### src/rtl/axi4l_reg_slave.sv
// AXI4-Lite responder exposing NUM_REGS 32-bit control registers at BASE_ADDR.
// Optional byte-strobe writes are enabled with the AXI4L_REG_SLAVE_WSTRB_EN macro.
module axi4l_reg_slave #(
  parameter int unsigned            ADDR_WIDTH = 32,
  parameter int unsigned            DATA_WIDTH = 32,
  parameter logic [ADDR_WIDTH-1:0]  BASE_ADDR  = 32'h2000_0000,
  parameter int unsigned            NUM_REGS   = 16
) (
  input  logic                           clk_i,
  input  logic                           rst_ni,
  input  logic [ADDR_WIDTH-1:0]          s_awaddr_i,
  input  logic                           s_awvalid_i,
  output logic                           s_awready_o,
  input  logic [DATA_WIDTH-1:0]          s_wdata_i,
  input  logic [DATA_WIDTH/8-1:0]        s_wstrb_i,
  input  logic                           s_wvalid_i,
  output logic                           s_wready_o,
  output logic [1:0]                     s_bresp_o,
  output logic                           s_bvalid_o,
  input  logic                           s_bready_i,
  input  logic [ADDR_WIDTH-1:0]          s_araddr_i,
  input  logic                           s_arvalid_i,
  output logic                           s_arready_o,
  output logic [DATA_WIDTH-1:0]          s_rdata_o,
  output logic [1:0]                     s_rresp_o,
  output logic                           s_rvalid_o,
  input  logic                           s_rready_i,
  output logic [NUM_REGS*DATA_WIDTH-1:0] reg_q_o,
  output logic [NUM_REGS-1:0]            reg_wr_pulse_o
);

  localparam int unsigned           IDX_W       = (NUM_REGS > 1) ? $clog2(NUM_REGS) : 1;
  localparam int unsigned           STRB_W      = DATA_WIDTH / 8;
  localparam logic [ADDR_WIDTH-1:0] WIN_BYTES   = ADDR_WIDTH'(4 * NUM_REGS);
  localparam logic [1:0]            RESP_OKAY   = 2'b00;
  localparam logic [1:0]            RESP_SLVERR = 2'b10;

  typedef enum logic {W_COLLECT = 1'b0, W_RESP = 1'b1} w_state_e;
  typedef enum logic {R_IDLE = 1'b0, R_RESP = 1'b1} r_state_e;

  w_state_e                           w_state_r, w_state_s;
  r_state_e                           r_state_r, r_state_s;
  logic                               rst_done_r;
  logic [NUM_REGS-1:0][DATA_WIDTH-1:0] regs_r;
  logic [NUM_REGS-1:0]                pulse_r;
  logic                               aw_held_r, w_held_r;
  logic [ADDR_WIDTH-1:0]              awaddr_r;
  logic [DATA_WIDTH-1:0]              wdata_r;
  logic [STRB_W-1:0]                  wstrb_r;
  logic                               bvalid_r, rvalid_r;
  logic [1:0]                         bresp_r, rresp_r;
  logic [DATA_WIDTH-1:0]              rdata_r;

  logic                  aw_hs_s, w_hs_s, ar_hs_s, b_hs_s, r_hs_s;
  logic                  aw_have_s, w_have_s, commit_s, wr_ok_s, whit_s, rhit_s;
  logic [ADDR_WIDTH-1:0] waddr_s, woff_s, roff_s;
  logic [DATA_WIDTH-1:0] wdata_s, wmerge_s;
  logic [STRB_W-1:0]     wstrb_s;
  logic [IDX_W-1:0]      widx_s, ridx_s;
  logic [1:0]            wresp_s;

  assign s_awready_o    = rst_done_r && (w_state_r == W_COLLECT) && !aw_held_r;
  assign s_wready_o     = rst_done_r && (w_state_r == W_COLLECT) && !w_held_r;
  assign s_arready_o    = rst_done_r && (r_state_r == R_IDLE);
  assign s_bvalid_o     = bvalid_r;
  assign s_bresp_o      = bresp_r;
  assign s_rvalid_o     = rvalid_r;
  assign s_rresp_o      = rresp_r;
  assign s_rdata_o      = rdata_r;
  assign reg_q_o        = regs_r;
  assign reg_wr_pulse_o = pulse_r;

  assign aw_hs_s = s_awvalid_i && s_awready_o;
  assign w_hs_s  = s_wvalid_i && s_wready_o;
  assign ar_hs_s = s_arvalid_i && s_arready_o;
  assign b_hs_s  = bvalid_r && s_bready_i;
  assign r_hs_s  = rvalid_r && s_rready_i;

  // Write decode: a channel arriving this cycle bypasses its holding register.
  always_comb begin
    aw_have_s = aw_held_r | aw_hs_s;
    w_have_s  = w_held_r | w_hs_s;
    waddr_s   = aw_held_r ? awaddr_r : s_awaddr_i;
    wdata_s   = w_held_r ? wdata_r : s_wdata_i;
    wstrb_s   = w_held_r ? wstrb_r : s_wstrb_i;
    woff_s    = waddr_s - BASE_ADDR;
    whit_s    = (waddr_s >= BASE_ADDR) && (woff_s < WIN_BYTES);
    widx_s    = woff_s[IDX_W+1:2];
    commit_s  = (w_state_r == W_COLLECT) && aw_have_s && w_have_s;
`ifdef AXI4L_REG_SLAVE_WSTRB_EN
    wr_ok_s   = whit_s;
    wresp_s   = whit_s ? RESP_OKAY : RESP_SLVERR;
    wmerge_s  = regs_r[widx_s];
    for (int b = 0; b < STRB_W; b++) begin
      wmerge_s[b*8 +: 8] = wstrb_s[b] ? wdata_s[b*8 +: 8] : regs_r[widx_s][b*8 +: 8];
    end
`else
    wr_ok_s   = whit_s && (wstrb_s == {STRB_W{1'b1}});
    wresp_s   = wr_ok_s ? RESP_OKAY : RESP_SLVERR;
    wmerge_s  = wdata_s;
`endif
  end

  // Read decode straight from the AR channel.
  always_comb begin
    roff_s = s_araddr_i - BASE_ADDR;
    rhit_s = (s_araddr_i >= BASE_ADDR) && (roff_s < WIN_BYTES);
    ridx_s = roff_s[IDX_W+1:2];
  end

  // Write FSM next state.
  always_comb begin
    w_state_s = w_state_r;
    case (w_state_r)
      W_COLLECT: w_state_s = commit_s ? W_RESP : W_COLLECT;
      W_RESP:    w_state_s = s_bready_i ? W_COLLECT : W_RESP;
      default:   w_state_s = W_COLLECT;
    endcase
  end

  // Read FSM next state.
  always_comb begin
    r_state_s = r_state_r;
    case (r_state_r)
      R_IDLE:  r_state_s = ar_hs_s ? R_RESP : R_IDLE;
      R_RESP:  r_state_s = s_rready_i ? R_IDLE : R_RESP;
      default: r_state_s = R_IDLE;
    endcase
  end

  // State registers and the reset-release flag that opens the readies.
  always_ff @(posedge clk_i or negedge rst_ni) begin
    if (!rst_ni) begin
      w_state_r  <= W_COLLECT;
      r_state_r  <= R_IDLE;
      rst_done_r <= 1'b0;
    end else begin
      w_state_r  <= w_state_s;
      r_state_r  <= r_state_s;
      rst_done_r <= 1'b1;
    end
  end

  // Write path: channel holding, commit into the register file, B response.
  always_ff @(posedge clk_i or negedge rst_ni) begin
    if (!rst_ni) begin
      regs_r    <= '0;
      pulse_r   <= '0;
      aw_held_r <= 1'b0;
      w_held_r  <= 1'b0;
      awaddr_r  <= '0;
      wdata_r   <= '0;
      wstrb_r   <= '0;
      bvalid_r  <= 1'b0;
      bresp_r   <= RESP_OKAY;
    end else begin
      pulse_r <= '0;
      if (aw_hs_s) begin
        aw_held_r <= 1'b1;
        awaddr_r  <= s_awaddr_i;
      end
      if (w_hs_s) begin
        w_held_r <= 1'b1;
        wdata_r  <= s_wdata_i;
        wstrb_r  <= s_wstrb_i;
      end
      if (commit_s) begin
        bvalid_r <= 1'b1;
        bresp_r  <= wresp_s;
        if (wr_ok_s) begin
          regs_r[widx_s]  <= wmerge_s;
          pulse_r[widx_s] <= 1'b1;
        end
      end else if (b_hs_s) begin
        bvalid_r  <= 1'b0;
        aw_held_r <= 1'b0;
        w_held_r  <= 1'b0;
      end
    end
  end

  // Read path: sample the register file on the AR handshake, hold until R handshake.
  always_ff @(posedge clk_i or negedge rst_ni) begin
    if (!rst_ni) begin
      rvalid_r <= 1'b0;
      rdata_r  <= '0;
      rresp_r  <= RESP_OKAY;
    end else if (ar_hs_s) begin
      rvalid_r <= 1'b1;
      rdata_r  <= rhit_s ? regs_r[ridx_s] : '0;
      rresp_r  <= rhit_s ? RESP_OKAY : RESP_SLVERR;
    end else if (r_hs_s) begin
      rvalid_r <= 1'b0;
    end
  end

endmodule

### config.mk
export PLATFORM = ihp-sg13g2
export DESIGN_NAME = axi4l_reg_slave
export DESIGN_NICKNAME = d
export VERILOG_FILES = /design/src/rtl/axi4l_reg_slave.sv
export SDC_FILE = /design/constraint.sdc
export NUM_CORES = 1
export LEC_CHECK = 0
export BUFFER_PORTS_ARGS = -buffer_cell sg13g2_buf_4
export CORE_ASPECT_RATIO = 2
export CORE_MARGIN = 25
export CORE_UTILIZATION = 27
export DETAILED_ROUTE_END_ITERATION = 10
export SYNTH_ARGS = -nofsm -noshare
export SYNTH_HDL_FRONTEND = slang
export SYNTH_SLANG_ARGS = --single-unit
### constraint.sdc
create_clock -name clk_i -period 2.6 [get_ports clk_i]
set_clock_uncertainty 0.05 [all_clocks]
set_input_delay 0.39 -clock clk_i [delete_from_list [all_inputs] [get_ports clk_i]]
set_output_delay 0.39 -clock clk_i [all_outputs]
set_load 0.02 [all_outputs]
[Yosys cells after proc, flatten, opt, wreduce, memory -nomap -nowiden]
Cells that the tools add are included.
Cells by class
  add/sub/neg operators: 2
  reductions and logical operators: 20
  eq/ne operators: 1
  $lt $le $gt $ge: 7
  mux-type cells: 31
  bitwise logic cells: 4
Operators with widths (number)
  $bwmux W512: 1
  $mux W32: 5
  $bmux W32 S4: 1
  $demux W32 S4: 1
  $ge A32 B30 Y1 const B: 2
  $lt A32 B7 Y1 const B: 2
  $sub A32 B30 Y32 const B: 2
  $mux W16: 2
  $logic_and A1 B1 Y1: 15
  $mux W1: 15
  $lt A4 B5 Y1 const B: 2
  $demux W1 S4: 1
  $eq A4 B4 Y1 const B: 1
  $ge A4 B1 Y1 const B: 1
  $mux W2: 2
  $mux W4: 1
  $pmux W1 S2: 2
  $reduce_bool A2 Y1: 2
  $logic_not A1 Y1: 2
  $not A1 Y1: 2
  $or A1 B1 Y1: 2
  $reduce_and A2 Y1: 1
Word-level totals
  register bits: 639
  logic and storage cells: 95
  output and inout bits: 569

[Logic depth before layout (Yosys ltp)]
Gate-level depths: netlist of the first run.
  word-level depth: 9
  gate-level depth with buffers: 10

[Worst setup path before layout of the first run]
OpenSTA, ideal clock, no wires.
  path kind: input port to flip-flop
  from: input s_awaddr_i[17]
  to: register regs_r (netlist bit reg_q_o[386])
  slack: 0.933 ns
  setup time: 0.122 ns
  path buffers: 4
  arrival time: 1.494 ns
  required time: 2.428 ns
  stages on the path: 9
  cell sequence: or4_1 nor4_2 a22oi_1 buf_8 buf_8 nor4_2 buf_8 buf_16 mux2_1
On the way
  cells in the longest elaborated chain, start to end: 6
RTL lines
  start: declaration: line 11  | input logic [ADDR_WIDTH-1:0] s_awaddr_i,
  $mux W32 *: line 83  | waddr_s = aw_held_r ? awaddr_r : s_awaddr_i;
  $sub A32 B30 Y32: line 86  | woff_s = waddr_s - BASE_ADDR;
  $lt A32 B7 Y1: line 87  | whit_s = (waddr_s >= BASE_ADDR) && (woff_s < WIN_BYTES);
  $logic_and A1 B1 Y1 *: line 87
  $logic_and A1 B1 Y1 *: line 98  | wr_ok_s = whit_s && (wstrb_s == {STRB_W{1'b1}});
  $reduce_and A2 Y1 (no source line) *
  end signal: indexed assignment: line 171  | regs_r[widx_s] <= wmerge_s;
  end: declaration: line 44  | logic [NUM_REGS-1:0][DATA_WIDTH-1:0] regs_r;
Mark *: on every way between the ends. The rest lies on a longest branch, timed or not.
A chain may end at the register's enable or synchronous reset.

[Final worst setup path of the first run]
  from: register aw_held_r
  to: register regs_r (netlist bit reg_q_o[490])
On the way
  cells in the longest elaborated chain, start to end: 7
RTL lines
  start: declaration: line 46  | logic aw_held_r, w_held_r;
  start signal: assignment: line 149  | aw_held_r <= 1'b0;
  start signal: assignment: line 159  | aw_held_r <= 1'b1;
  start signal: assignment: line 176  | aw_held_r <= 1'b0;
  branches (longest 7 deep; another with $sub A32 B30 Y32)
Several ways; the timed one is not identified.

==> results by group, run 1 <==
Run status
  • Status: finished, violations left
  • Violations in the final reports: max-fanout violations

Logic synthesis
  • Synth area leader: sg13g2_dfrbpq_1
  • Main area contributors after synthesis: sg13g2_dfrbpq_1, sg13g2_mux2_1, sg13g2_mux4_1, sg13g2_buf_16, sg13g2_buf_1
  • Top FF cell, synth: sg13g2_dfrbpq_1
  • Number of warnings printed during yosys synthesis: 1
  • Mean post-synth cell area: 28.9 sq um
  • Number of instances in the synthesized netlist: 1857
  • Post-Synthesis Cell Area: 53700 sq um
  • Area share of the largest cell type after synthesis: 0.580
  • Share of synthesized area occupied by flip-flops and latches: 0.580
  • Yosys reg bits: about 640
  • Number of distinct standard cells referenced by the synthesized netlist: 32

GRT
  • Remaining global-route overflow: 0
  • Global routing usage on Metal2: 0.234
  • Initial antenna violation count: 3
  • Via count of the first global-routing pass: 20579
  • Maximum number of pins on one net before global-route repair: 17
  • GR Layer Usage Metal3: 0.117
  • Global-route wire length before repair: approximately 220000 um
  • GRT Overall Usage: 0.0870
  • Busiest layer in global routing: Metal2
  • Global-route Metal4 utilization: 0.00932

Setup path
  • Kind of cell adding the most delay to the critical path: buffers and inverters
  • Crit path required time: 2.79 ns
  • WS Path Type: register to register
  • List of cells traversed by the critical path: buf_1 -> nand2b_2 -> nor4_1 -> a22oi_1 -> buf_4 -> buf_1 -> nor4_2 -> buf_8 -> buf_1 -> mux2_1
  • Worst stage delay on the critical path: 0.26 ns
  • Startpoint of the lowest-slack register-to-register path: aw_held_r
  • Endpoint class of the critical path: register
  • Slowest cell on crit path: sg13g2_dfrbpq_1
  • Arrival time of the worst setup path: ~2.4 ns
  • Startpoint class of the critical path: register
  • Number of buffers and inverters on the critical path: 5
  • Most used cell, CP: sg13g2_buf_1
  • Peak fanout along the critical path: 8
  • Start point of the critical path: aw_held_r

Timing
  • Final setup violation count: 0
  • Period minus WS final: 2.23 ns
  • Tightest Pin Transition: approximately 0.43 ns
  • Worst slack on hold paths: approximately 0.15 ns
  • Pins over their fanout limit: 1
  • Setup_tns: 0 ns
  • Maximum clock frequency: 0.448 GHz
  • Max-slew headroom at the worst pin: 0.828
  • Hold violation count in the final report: 0
  • Final worst slack: 0.369 ns
  • Setup repair after global routing missed its margin: false
  • Final Max Tran Viols: 0
  • Final clock period utilization by the worst path: 0.858

Layout
  • Ratio of cells with drive above 1 in the final layout: 0.320
  • Register Area: 31100 sq um
  • Antenna cell count: 0
  • Final cell area excluding filler cells: 67600 sq um
  • Post-layout utilization of the core: 0.342
  • Area growth from synthesis to layout: 25.9%
  • Net total in the final layout: a little under 3000
  • Multi-input gate area: 18800 sq um
  • Filler cell count: 12095

Power
  • IR Drop Worst-Case VDD: 7.59 mV
  • Power density normalized to cell area: about 370 nW/um^2
  • Leakage power total: 8680 nW

Die
  • Placeable core region: between 150000 and 200000 sq um
  • Overall die height: 681 um
  • Die span in x: 365 um
  • Total die area: roughly 250000 sq um
  • Number of top-level pins: slightly below 700
  • Initial Utilization: 0.272
  • Number of well taps: 0
  • Std cell rows: 166

Place
  • Routability-driven placement congestion ratio: 0.611
  • Post-detailed-placement cell area: 63100 sq um
  • Setup slack at placement: 0.198 ns
  • Dpl hpwl: 138000 um
  • Count of input and output buffers: 669

CTS
  • Clock buffer count from CTS: 97
  • Post-CTS Repair Setup Buffers: 0
  • Maximum clock insertion buffer count: 3
  • CTS Sinks: about 640
  • Cts repair resizes: 0
  • Clk root buf: sg13g2_buf_16
  • CTS H-Tree Depth: 4
  • TritonCTS clock tree: built
  • Worst skew pair latency: around 0.37 ns
  • Post-CTS clock slew at the launch and capture registers of the worst setup and hold paths: 0.02 ns

Worst hold path
  • Hold WC Path Type: primary input to register
  • Hold path start: s_rready_i

Drt
  • First-iteration detailed-routing DRC count: 1595
  • Routed wire per std cell: between 60 and 70 um
  • DR vias: 20079
  • Remaining antenna violation count: 0
  • Total routed wirelength: 170000 um
  • Vias per Instance: 7.15
  • Residual DRC count: 0
  • First drt pass iteration count: 5

Flow run
  • Reported max-cap violation count: 0
==> routing by layer <==
layer,share of wire,wire length [um]
Metal2,0.57,96600
Metal3,0.38,65200
Metal4,0.049,8300
Metal5,0.00027,46
==> cells in the mapped netlist (11+ instances only) <==
master           instances
sg13g2_nand2_1          36
sg13g2_buf_16           45
sg13g2_mux4_1          128
sg13g2_and2_1           36
sg13g2_mux2_1          609
sg13g2_dfrbpq_1        635
sg13g2_buf_1           107
sg13g2_nor4_2           20
sg13g2_buf_8            25
sg13g2_nor4_1           12
sg13g2_buf_2            21
sg13g2_o21ai_1          41
sg13g2_a22oi_1          68
sg13g2_inv_1            11
==> state kept, by name, indices dropped and copies added (netlist names) <==
name / flops
s_rvalid_o: 1
s_rdata_o: 32
reg_q_o: 512
awaddr_r: 30
w_held_r: 1
s_bvalid_o: 1
s_bresp_o: 1
r_state_r: 1
w_state_r: 1
aw_held_r: 1
reg_wr_pulse_o: 16
wdata_r: 32
rst_done_r: 1
wstrb_r: 4
s_rresp_o: 1
==> cell type report <==
class,count,area share
flip-flops and latches,635,0.460
inverters,11,0.000886
tie cells,3,0.000322
multi-input cells,1002,0.278
repair buffers,1061,0.195
clock buffers,98,0.0658
==> report_power, final <==
part,internal (W),switching (W)
sequential,0.0140,0.000202
combinational,0.00105,0.00154
clock,0.00547,0.00297
==> worst paths after layout <==
| check | cells after the start | to | slack [ns] |
|---|---|---|---|
| worst max-delay path | 10 | reg_q_o[490] | 0.37 |
| worst min-delay path | 2 | s_rvalid_o | 0.15 |
| worst max register to register | 10 | reg_q_o[490] | 0.37 |
| worst min register to register | 2 | s_rdata_o[4] | 0.24 |
| max in group asynchronous | 5 | reg_q_o[449] | 1.37 |
| min in group asynchronous | 1 | reg_wr_pulse_o[9] | 0.25 |
==> repair_timing <==
action	in CTS	in global routing
hold buffers	1	0
endpoints found under the setup margin	0	0
endpoints found under the hold margin	1	0
==> cells by family (layout without fill, tap and decap cells) <==
| group | Yosys count | in the layout | synth area share |
|---|---|---|---|
| flip-flops | 635 | 635 | 0.580 |
| multiplexers | 737 | 737 | 0.297 |
| other | 2 | 3 | 0.000270 |
| buffers and inverters | 218 | 1170 | 0.0706 |
| AND/OR/NAND/NOR | 149 | 149 | 0.0306 |
| AO/OA/AOI/OAI | 116 | 116 | 0.0221 |
==> cells in the final DEF (no fill, tap or decap), drive strengths merged, types with 3 or more instances in the layout <==
cell / count
a21oi: 5
a22oi: 68
and2: 36
and4: 3
buf: 1158
dfrbpq: 635
inv: 11
mux2: 609
mux4: 128
nand2: 36
nand2b: 8
nand3b: 8
nor2: 7
nor2b: 6
nor4: 32
o21ai: 41
or4: 4
==> stage by stage <==
step | power (W) | std cells
finish | 0.0252 | 2810
global route | 0.0259 | 2810
global placement | 0.0168 | 2711
CTS | 0.0253 | 2810
detailed placement | 0.0169 | 2711
floorplan | 0.0159 | 1858
Power figures use the tool's default switching activity.
==> inputs of run 2 (changes only) <==
--- a/config.mk
+++ b/config.mk
@@ -10,6 +10,7 @@
 export CORE_MARGIN = 25
 export CORE_UTILIZATION = 27
 export DETAILED_ROUTE_END_ITERATION = 10
+export RECOVER_POWER = 25
 export SYNTH_ARGS = -nofsm -noshare
 export SYNTH_HDL_FRONTEND = slang
 export SYNTH_SLANG_ARGS = --single-unit
==> run 2 against run 1 <==
Flip-flop and latch count stayed put. Total power barely moved. Cell area about the same. Combinational power hardly changed. Final cell count unchanged. Core utilization about the same. Clock power about the same. Die area unchanged. Wire length barely moved. The flow still finishes with violations (max-fanout violations). Register-to-register slack is essentially flat.
==> results by group, run 2 (synthesized netlist as in run 1, its figures left out) <==
Layout
  • Top library cells by usage in the layout, fill and taps aside: sg13g2_buf_4, sg13g2_dfrbpq_1, sg13g2_mux2_1, sg13g2_buf_1, sg13g2_mux4_1
  • Antenna cell count: 0
  • Most common cell after layout, fill and taps aside: sg13g2_buf_4
  • Number of standard cells in the layout, taps in and fillers out: 2810
  • Area growth from synthesis to layout: 25.8%
  • Filler cell count: between 10000 and 15000
  • Max FFs per register: 512
  • Net total in the final layout: 2918
  • Ratio of cells with drive above 1 in the final layout: 0.317

Die
  • Total die area: 249000 sq um
  • Die span in x: 365 um
  • Number of top-level pins: 676
  • Std cell rows: 166
  • Initial Utilization: 0.272
  • Placeable core region: 197000 sq um
  • Number of well taps: 0
  • Overall die height: 681 um

Place
  • Count of input and output buffers: 669
  • DP Cell Count: 2711
  • Routability-driven placement congestion ratio: slightly above 0.6
  • Dpl hpwl: 138000 um

Timing
  • Pins over their fanout limit: 1
  • Final setup violation count: 0
  • Hold violation count in the final report: 0
  • Maximum clock frequency: 0.448 GHz
  • Final Max Tran Viols: 0
  • Tightest Pin Transition: around 0.47 ns
  • Setup_tns: 0 ns
  • Setup repair after global routing missed its margin: false
  • Max-slew headroom at the worst pin: 0.814
  • Period minus WS final: between 2 and 2.5 ns
  • Final clock period utilization by the worst path: 0.858

Drt
  • Residual DRC count: 0
  • Vias per Instance: 7.12
  • First-iteration detailed-routing DRC count: 1607
  • Routed wire per std cell: ~60 um
  • First drt pass iteration count: 5
  • DR vias: roughly 20000
  • Remaining antenna violation count: 0
  • Total routed wirelength: 170000 um

Run status
  • Violations in the final reports: max-fanout violations
  • Status: finished, violations left

GRT
  • GR Layer Usage Metal3: 0.117
  • Global-route Metal4 utilization: 0.00932
  • Global-route wire length before repair: 224000 um
  • Global routing usage on Metal2: 0.234
  • Remaining global-route overflow: 0
  • Busiest layer in global routing: Metal2
  • Maximum number of pins on one net before global-route repair: 17
  • Via count of the first global-routing pass: 20579
  • Initial antenna violation count: 3
  • GRT Overall Usage: 0.0870

CTS
  • Clock buffer count from CTS: 97
  • Worst skew pair latency: 0.36 ns
  • Cts repair resizes: 0
  • Post-CTS clock slew at the launch and capture registers of the worst setup and hold paths: 0.02 ns
  • CTS Sinks: 635
  • CTS H-Tree Depth: 4
  • TritonCTS clock tree: built
  • Maximum clock insertion buffer count: 3
  • # hold bufs at CTS: 1
  • Clk root buf: sg13g2_buf_16
  • Post-CTS Repair Setup Buffers: 0

Setup path
  • Arrival time of the worst setup path: 2.42 ns
  • Setup slack of the most critical reg-to-reg path: between 0.3 and 0.4 ns
  • Crit path required time: 2.79 ns
  • WS Path Type: register to register
  • Startpoint class of the critical path: register
  • Peak fanout along the critical path: 8
  • Endpoint class of the critical path: register

Power
  • IR Drop Worst-Case VDD: 7.59 mV
  • Leakage power total: slightly below 9000 nW
  • Power density normalized to cell area: ~370 nW/um^2

Worst hold path
  • Hold WC Path Type: primary input to register

Flow run
  • Reported max-cap violation count: 0
run 2: changes by cell type in the layout (fill, tap and decap cells not counted):
cell | previous run | this run
sg13g2_buf_8 | 21 | 20
sg13g2_buf_2 | 69 | 63
sg13g2_buf_1 | 282 | 292
sg13g2_buf_4 | 688 | 685
run 2: metrics by stage:
stage | power (W) | setup slack (ns) | cell area, sq um | hold WS (ns) | utilization
5_1_grt | 0.0259 | 0.0764 | 67500 | 0.00630 | 0.342
3_5_place_dp | 0.0169 | 0.198 | 63100 | 0.228 | 0.320
4_1_cts | 0.0253 | 0.217 | 67600 | 0.00786 | 0.342
2_1_floorplan | 0.0159 | 0.933 | 53700 | 0.225 | -
6_report | 0.0252 | 0.370 | 67500 | 0.151 | 0.342
3_3_place_gp | 0.0168 | 0.219 | 63100 | 0.224 | 0.320
run 2: worst paths after layout:
check,from,depth (start not counted),end
hold reg to reg,s_rdata_o[4],2,s_rdata_o[4]
setup reg to reg,aw_held_r,10,reg_q_o[490]
setup / recovery,aw_held_r,10,reg_q_o[490]
max in group asynchronous,rst_ni,5,reg_q_o[479]
hold / removal,s_rready_i,2,s_rvalid_o
min in group asynchronous,rst_ni,1,reg_wr_pulse_o[9]
run 2: critical path, stage by stage (launching register included):
cell and delay, ns:
sg13g2_dfrbpq_1 0.26, sg13g2_buf_1 0.17, sg13g2_nand2b_2 0.06, sg13g2_nor4_1 0.14
sg13g2_a22oi_1 0.15, sg13g2_buf_4 0.14, sg13g2_buf_1 0.20, sg13g2_nor4_2 0.26
sg13g2_buf_8 0.17, sg13g2_buf_1 0.26, sg13g2_mux2_1 0.22
run 2: area by class of cell:
cell class	instances	area, sq um	area share
clock buffer	98	4450	0.0658
inverter	11	59.9	0.000887
multi-input combinational	1002	18800	0.278
sequential	635	31100	0.461
tie	3	21.8	0.000322
timing repair buffer	1061	13100	0.194
run 2: metal layers:
metal | part of all wire | routed length, um | vias up
Metal1 | - | - | 9435
Metal3 | 0.38 | 65200 | 524
Metal4 | 0.048 | 8110 | 8
Metal2 | 0.57 | 96700 | 10037
Metal5 | 0.00034 | 58 | -
run 2: power breakdown:
| part | switching [W] | internal, W |
|---|---|---|
| logic | 0.00154 | 0.00105 |
| registers | 0.000202 | 0.0140 |
| clock network | 0.00296 | 0.00547 |
==> inputs of run 3 (changes only) <==
--- a/config.mk
+++ b/config.mk
@@ -10,6 +10,9 @@
 export CORE_MARGIN = 25
 export CORE_UTILIZATION = 27
 export DETAILED_ROUTE_END_ITERATION = 10
+export GPL_ROUTABILITY_DRIVEN = 0
+export MAX_ROUTING_LAYER = Metal4
+export PLACE_DENSITY = 0.54
 export RECOVER_POWER = 25
 export SYNTH_ARGS = -nofsm -noshare
 export SYNTH_HDL_FRONTEND = slang
==> run 3 against run 2 <==
The flow still finishes with violations (max-fanout violations). Combinational power about the same. Highest routed layer is now Metal4. Sequential share of layout area is essentially flat. Wire length grew 4.0%. Critical path type unchanged. Flip-flop and latch count unchanged. Global-route usage rose by 3.7 points. Die area unchanged. Count of clock-buffer cells in the layout stayed put. First-iteration DRC count shrank 8.5%.
==> results by group, run 3 (synthesized netlist as in run 1, its figures left out) <==
Run status
  • Status: finished, violations left
  • Violations in the final reports: max-fanout violations

Die
  • Total die area: 249000 sq um
  • Overall die height: 681 um
  • Die span in x: 365 um
  • Std cell rows: between 150 and 200
  • Placeable core region: 197000 sq um
  • Number of top-level pins: 676
  • Number of well taps: 0
  • Initial Utilization: 0.272

Setup path
  • Crit path required time: about 2.8 ns
  • Arrival time of the worst setup path: 2.41 ns
  • Startpoint of the lowest-slack register-to-register path: rst_done_r
  • Critical path endpoint: reg_q_o[114]
  • Peak fanout along the critical path: 8
  • WS Path Type: register to register
  • Worst R2R Path Depth: 8
  • Start point of the critical path: rst_done_r
  • Endpoint class of the critical path: register
  • Startpoint class of the critical path: register
  • Reg2reg end: reg_q_o[114]
  • Setup slack of the most critical reg-to-reg path: 0.38 ns

Layout
  • Area growth from synthesis to layout: 25.8%
  • Net total in the final layout: 2916
  • Max FFs per register: 512
  • Filler cell count: 12052
  • Ratio of cells with drive above 1 in the final layout: 0.318
  • Top library cells by usage in the layout, fill and taps aside: sg13g2_buf_4, sg13g2_dfrbpq_1, sg13g2_mux2_1, sg13g2_buf_1, sg13g2_mux4_1
  • Most common cell after layout, fill and taps aside: sg13g2_buf_4
  • Number of standard cells in the layout, taps in and fillers out: 2814

CTS
  • Post-CTS clock slew at the launch and capture registers of the worst setup and hold paths: 0.02 ns
  • Clk root buf: sg13g2_buf_16
  • TritonCTS clock tree: built
  • Clock buffer count from CTS: 97
  • Worst skew pair latency: between 0.3 and 0.4 ns
  • CTS H-Tree Depth: 4
  • CTS Sinks: 635
  • Maximum clock insertion buffer count: 3

Power
  • Share of power burned in registers: 0.561
  • Switch Pwr: 0.00478 W
  • Switching fraction of total power: 0.189
  • Share of total power in combinational logic: 0.103
  • Relative contribution of the clock network to total power: 0.336
  • Leakage power total: 8690 nW
  • IR Drop Worst-Case VDD: 6.67 mV
  • Cell-internal power: slightly above 0.02 W
  • Power after layout: 0.0253 W
  • Power density normalized to cell area: 374 nW/um^2

GRT
  • Via count of the first global-routing pass: 21299
  • Maximum number of pins on one net before global-route repair: 17
  • Remaining global-route overflow: 0
  • GRT Overall Usage: 0.124
  • Initial antenna violation count: 5
  • Global-route wire length before repair: 234000 um

Drt
  • Remaining antenna violation count: 0
  • Residual DRC count: 0
  • First drt pass iteration count: 5
  • Vias per Instance: 7.23
  • Routed wire per std cell: 62.9 um
  • Total routed wirelength: between 150000 and 200000 um
  • DR vias: approximately 20000
  • First-iteration detailed-routing DRC count: around 1500

Flow run
  • Reported max-cap violation count: 0

Timing
  • Worst slack on hold paths: 0.167 ns
  • Period minus WS final: 2.22 ns
  • Max-slew headroom at the worst pin: 0.669
  • Maximum clock frequency: 0.450 GHz
  • Pins over their fanout limit: 2
  • Final setup violation count: 0
  • Setup_tns: 0 ns
  • Setup repair after global routing missed its margin: false
  • Tightest Pin Transition: slightly above 0.8 ns
  • Hold violation count in the final report: 0
  • Final clock period utilization by the worst path: 0.854
  • Final Max Tran Viols: 0

Place
  • Count of input and output buffers: 669
  • Dpl hpwl: 145000 um
  • DP Cell Count: roughly 2700

Worst hold path
  • Hold WC Path Type: primary input to register
-- run 3: cell types whose count changed in the layout (fill, tap and decap cells not counted), sizes merged --
cell,previous run,this run
buf,1158,1155
antennanp,0,6
dlygate4sd3,1,2
-- run 3: critical path, cell delays in order (launching register included) --
cell,delay (ns)
sg13g2_dfrbpq_1,0.31
sg13g2_nand2b_2,0.11
sg13g2_o21ai_1,0.22
sg13g2_nand3_1,0.18
sg13g2_buf_1,0.23
sg13g2_nor4_2,0.23
sg13g2_buf_2,0.28
sg13g2_buf_2,0.27
sg13g2_mux2_1,0.21
-- run 3: layout make-up --
cell class	count	area [sq um]	share of cell area
antenna	6	32.7	0.000484
clock buffer	98	4450	0.0658
inverter	11	59.9	0.000887
multi-input combinational	1002	18800	0.278
sequential	635	31100	0.461
tie	3	21.8	0.000322
timing repair buffer	1059	13100	0.194
-- run 3: per-layer routing --
layer | vias to the layer above | global-route usage | routed length (um)
Metal1 | 9422 | - | -
Metal5 | - | - | 0
Metal4 | 0 | 0.00530 | 5930
Metal2 | 10394 | 0.236 | 99100
Metal3 | 534 | 0.130 | 71900
-- run 3: timing repair --
action	4_1_cts	5_1_grt
setup buffers	0	0
resized for setup	0	0
hold endpoints to repair	0	3
setup endpoints to repair	0	0
hold buffers	0	2
-- run 3: worst min path at each step --
stage | start | to | slack, ns | depth (start not counted)
2_1_floorplan | r_state_r | r_state_r | 0.23 | 2
3_3_place_gp | s_rdata_o[0] | s_rdata_o[0] | 0.23 | 2
3_5_place_dp | s_rdata_o[25] | s_rdata_o[25] | 0.23 | 2
4_1_cts | s_wdata_i[26] | wdata_r[26] | 0.02 | 2
5_1_grt | s_wdata_i[6] | wdata_r[6] | 0.002 | 2
6_report | s_rready_i | s_rvalid_o | 0.17 | 2
-- run 3: per-stage QoR --
step	worst slack, ns	utilization	cell area, sq um
detailed placement	0.0871	0.320	63000
floorplan	0.933	-	53700
CTS	0.250	0.342	67500
global placement	0.0598	0.320	63000
global route	0.0926	0.342	67500
finish	0.379	0.342	67500
-- run 3: power by group through the flow --
stage / Sequential (W) / Clock, W / Combinational (W)
final: 0.0142 / 0.00849 / 0.00261
after global routing: 0.0142 / 0.00888 / 0.00284
after CTS: 0.0142 / 0.00853 / 0.00262
after detailed placement: 0.0143 / 0 / 0.00262
after global placement: 0.0143 / 0 / 0.00256
after floorplan: 0.0142 / 0 / 0.00168
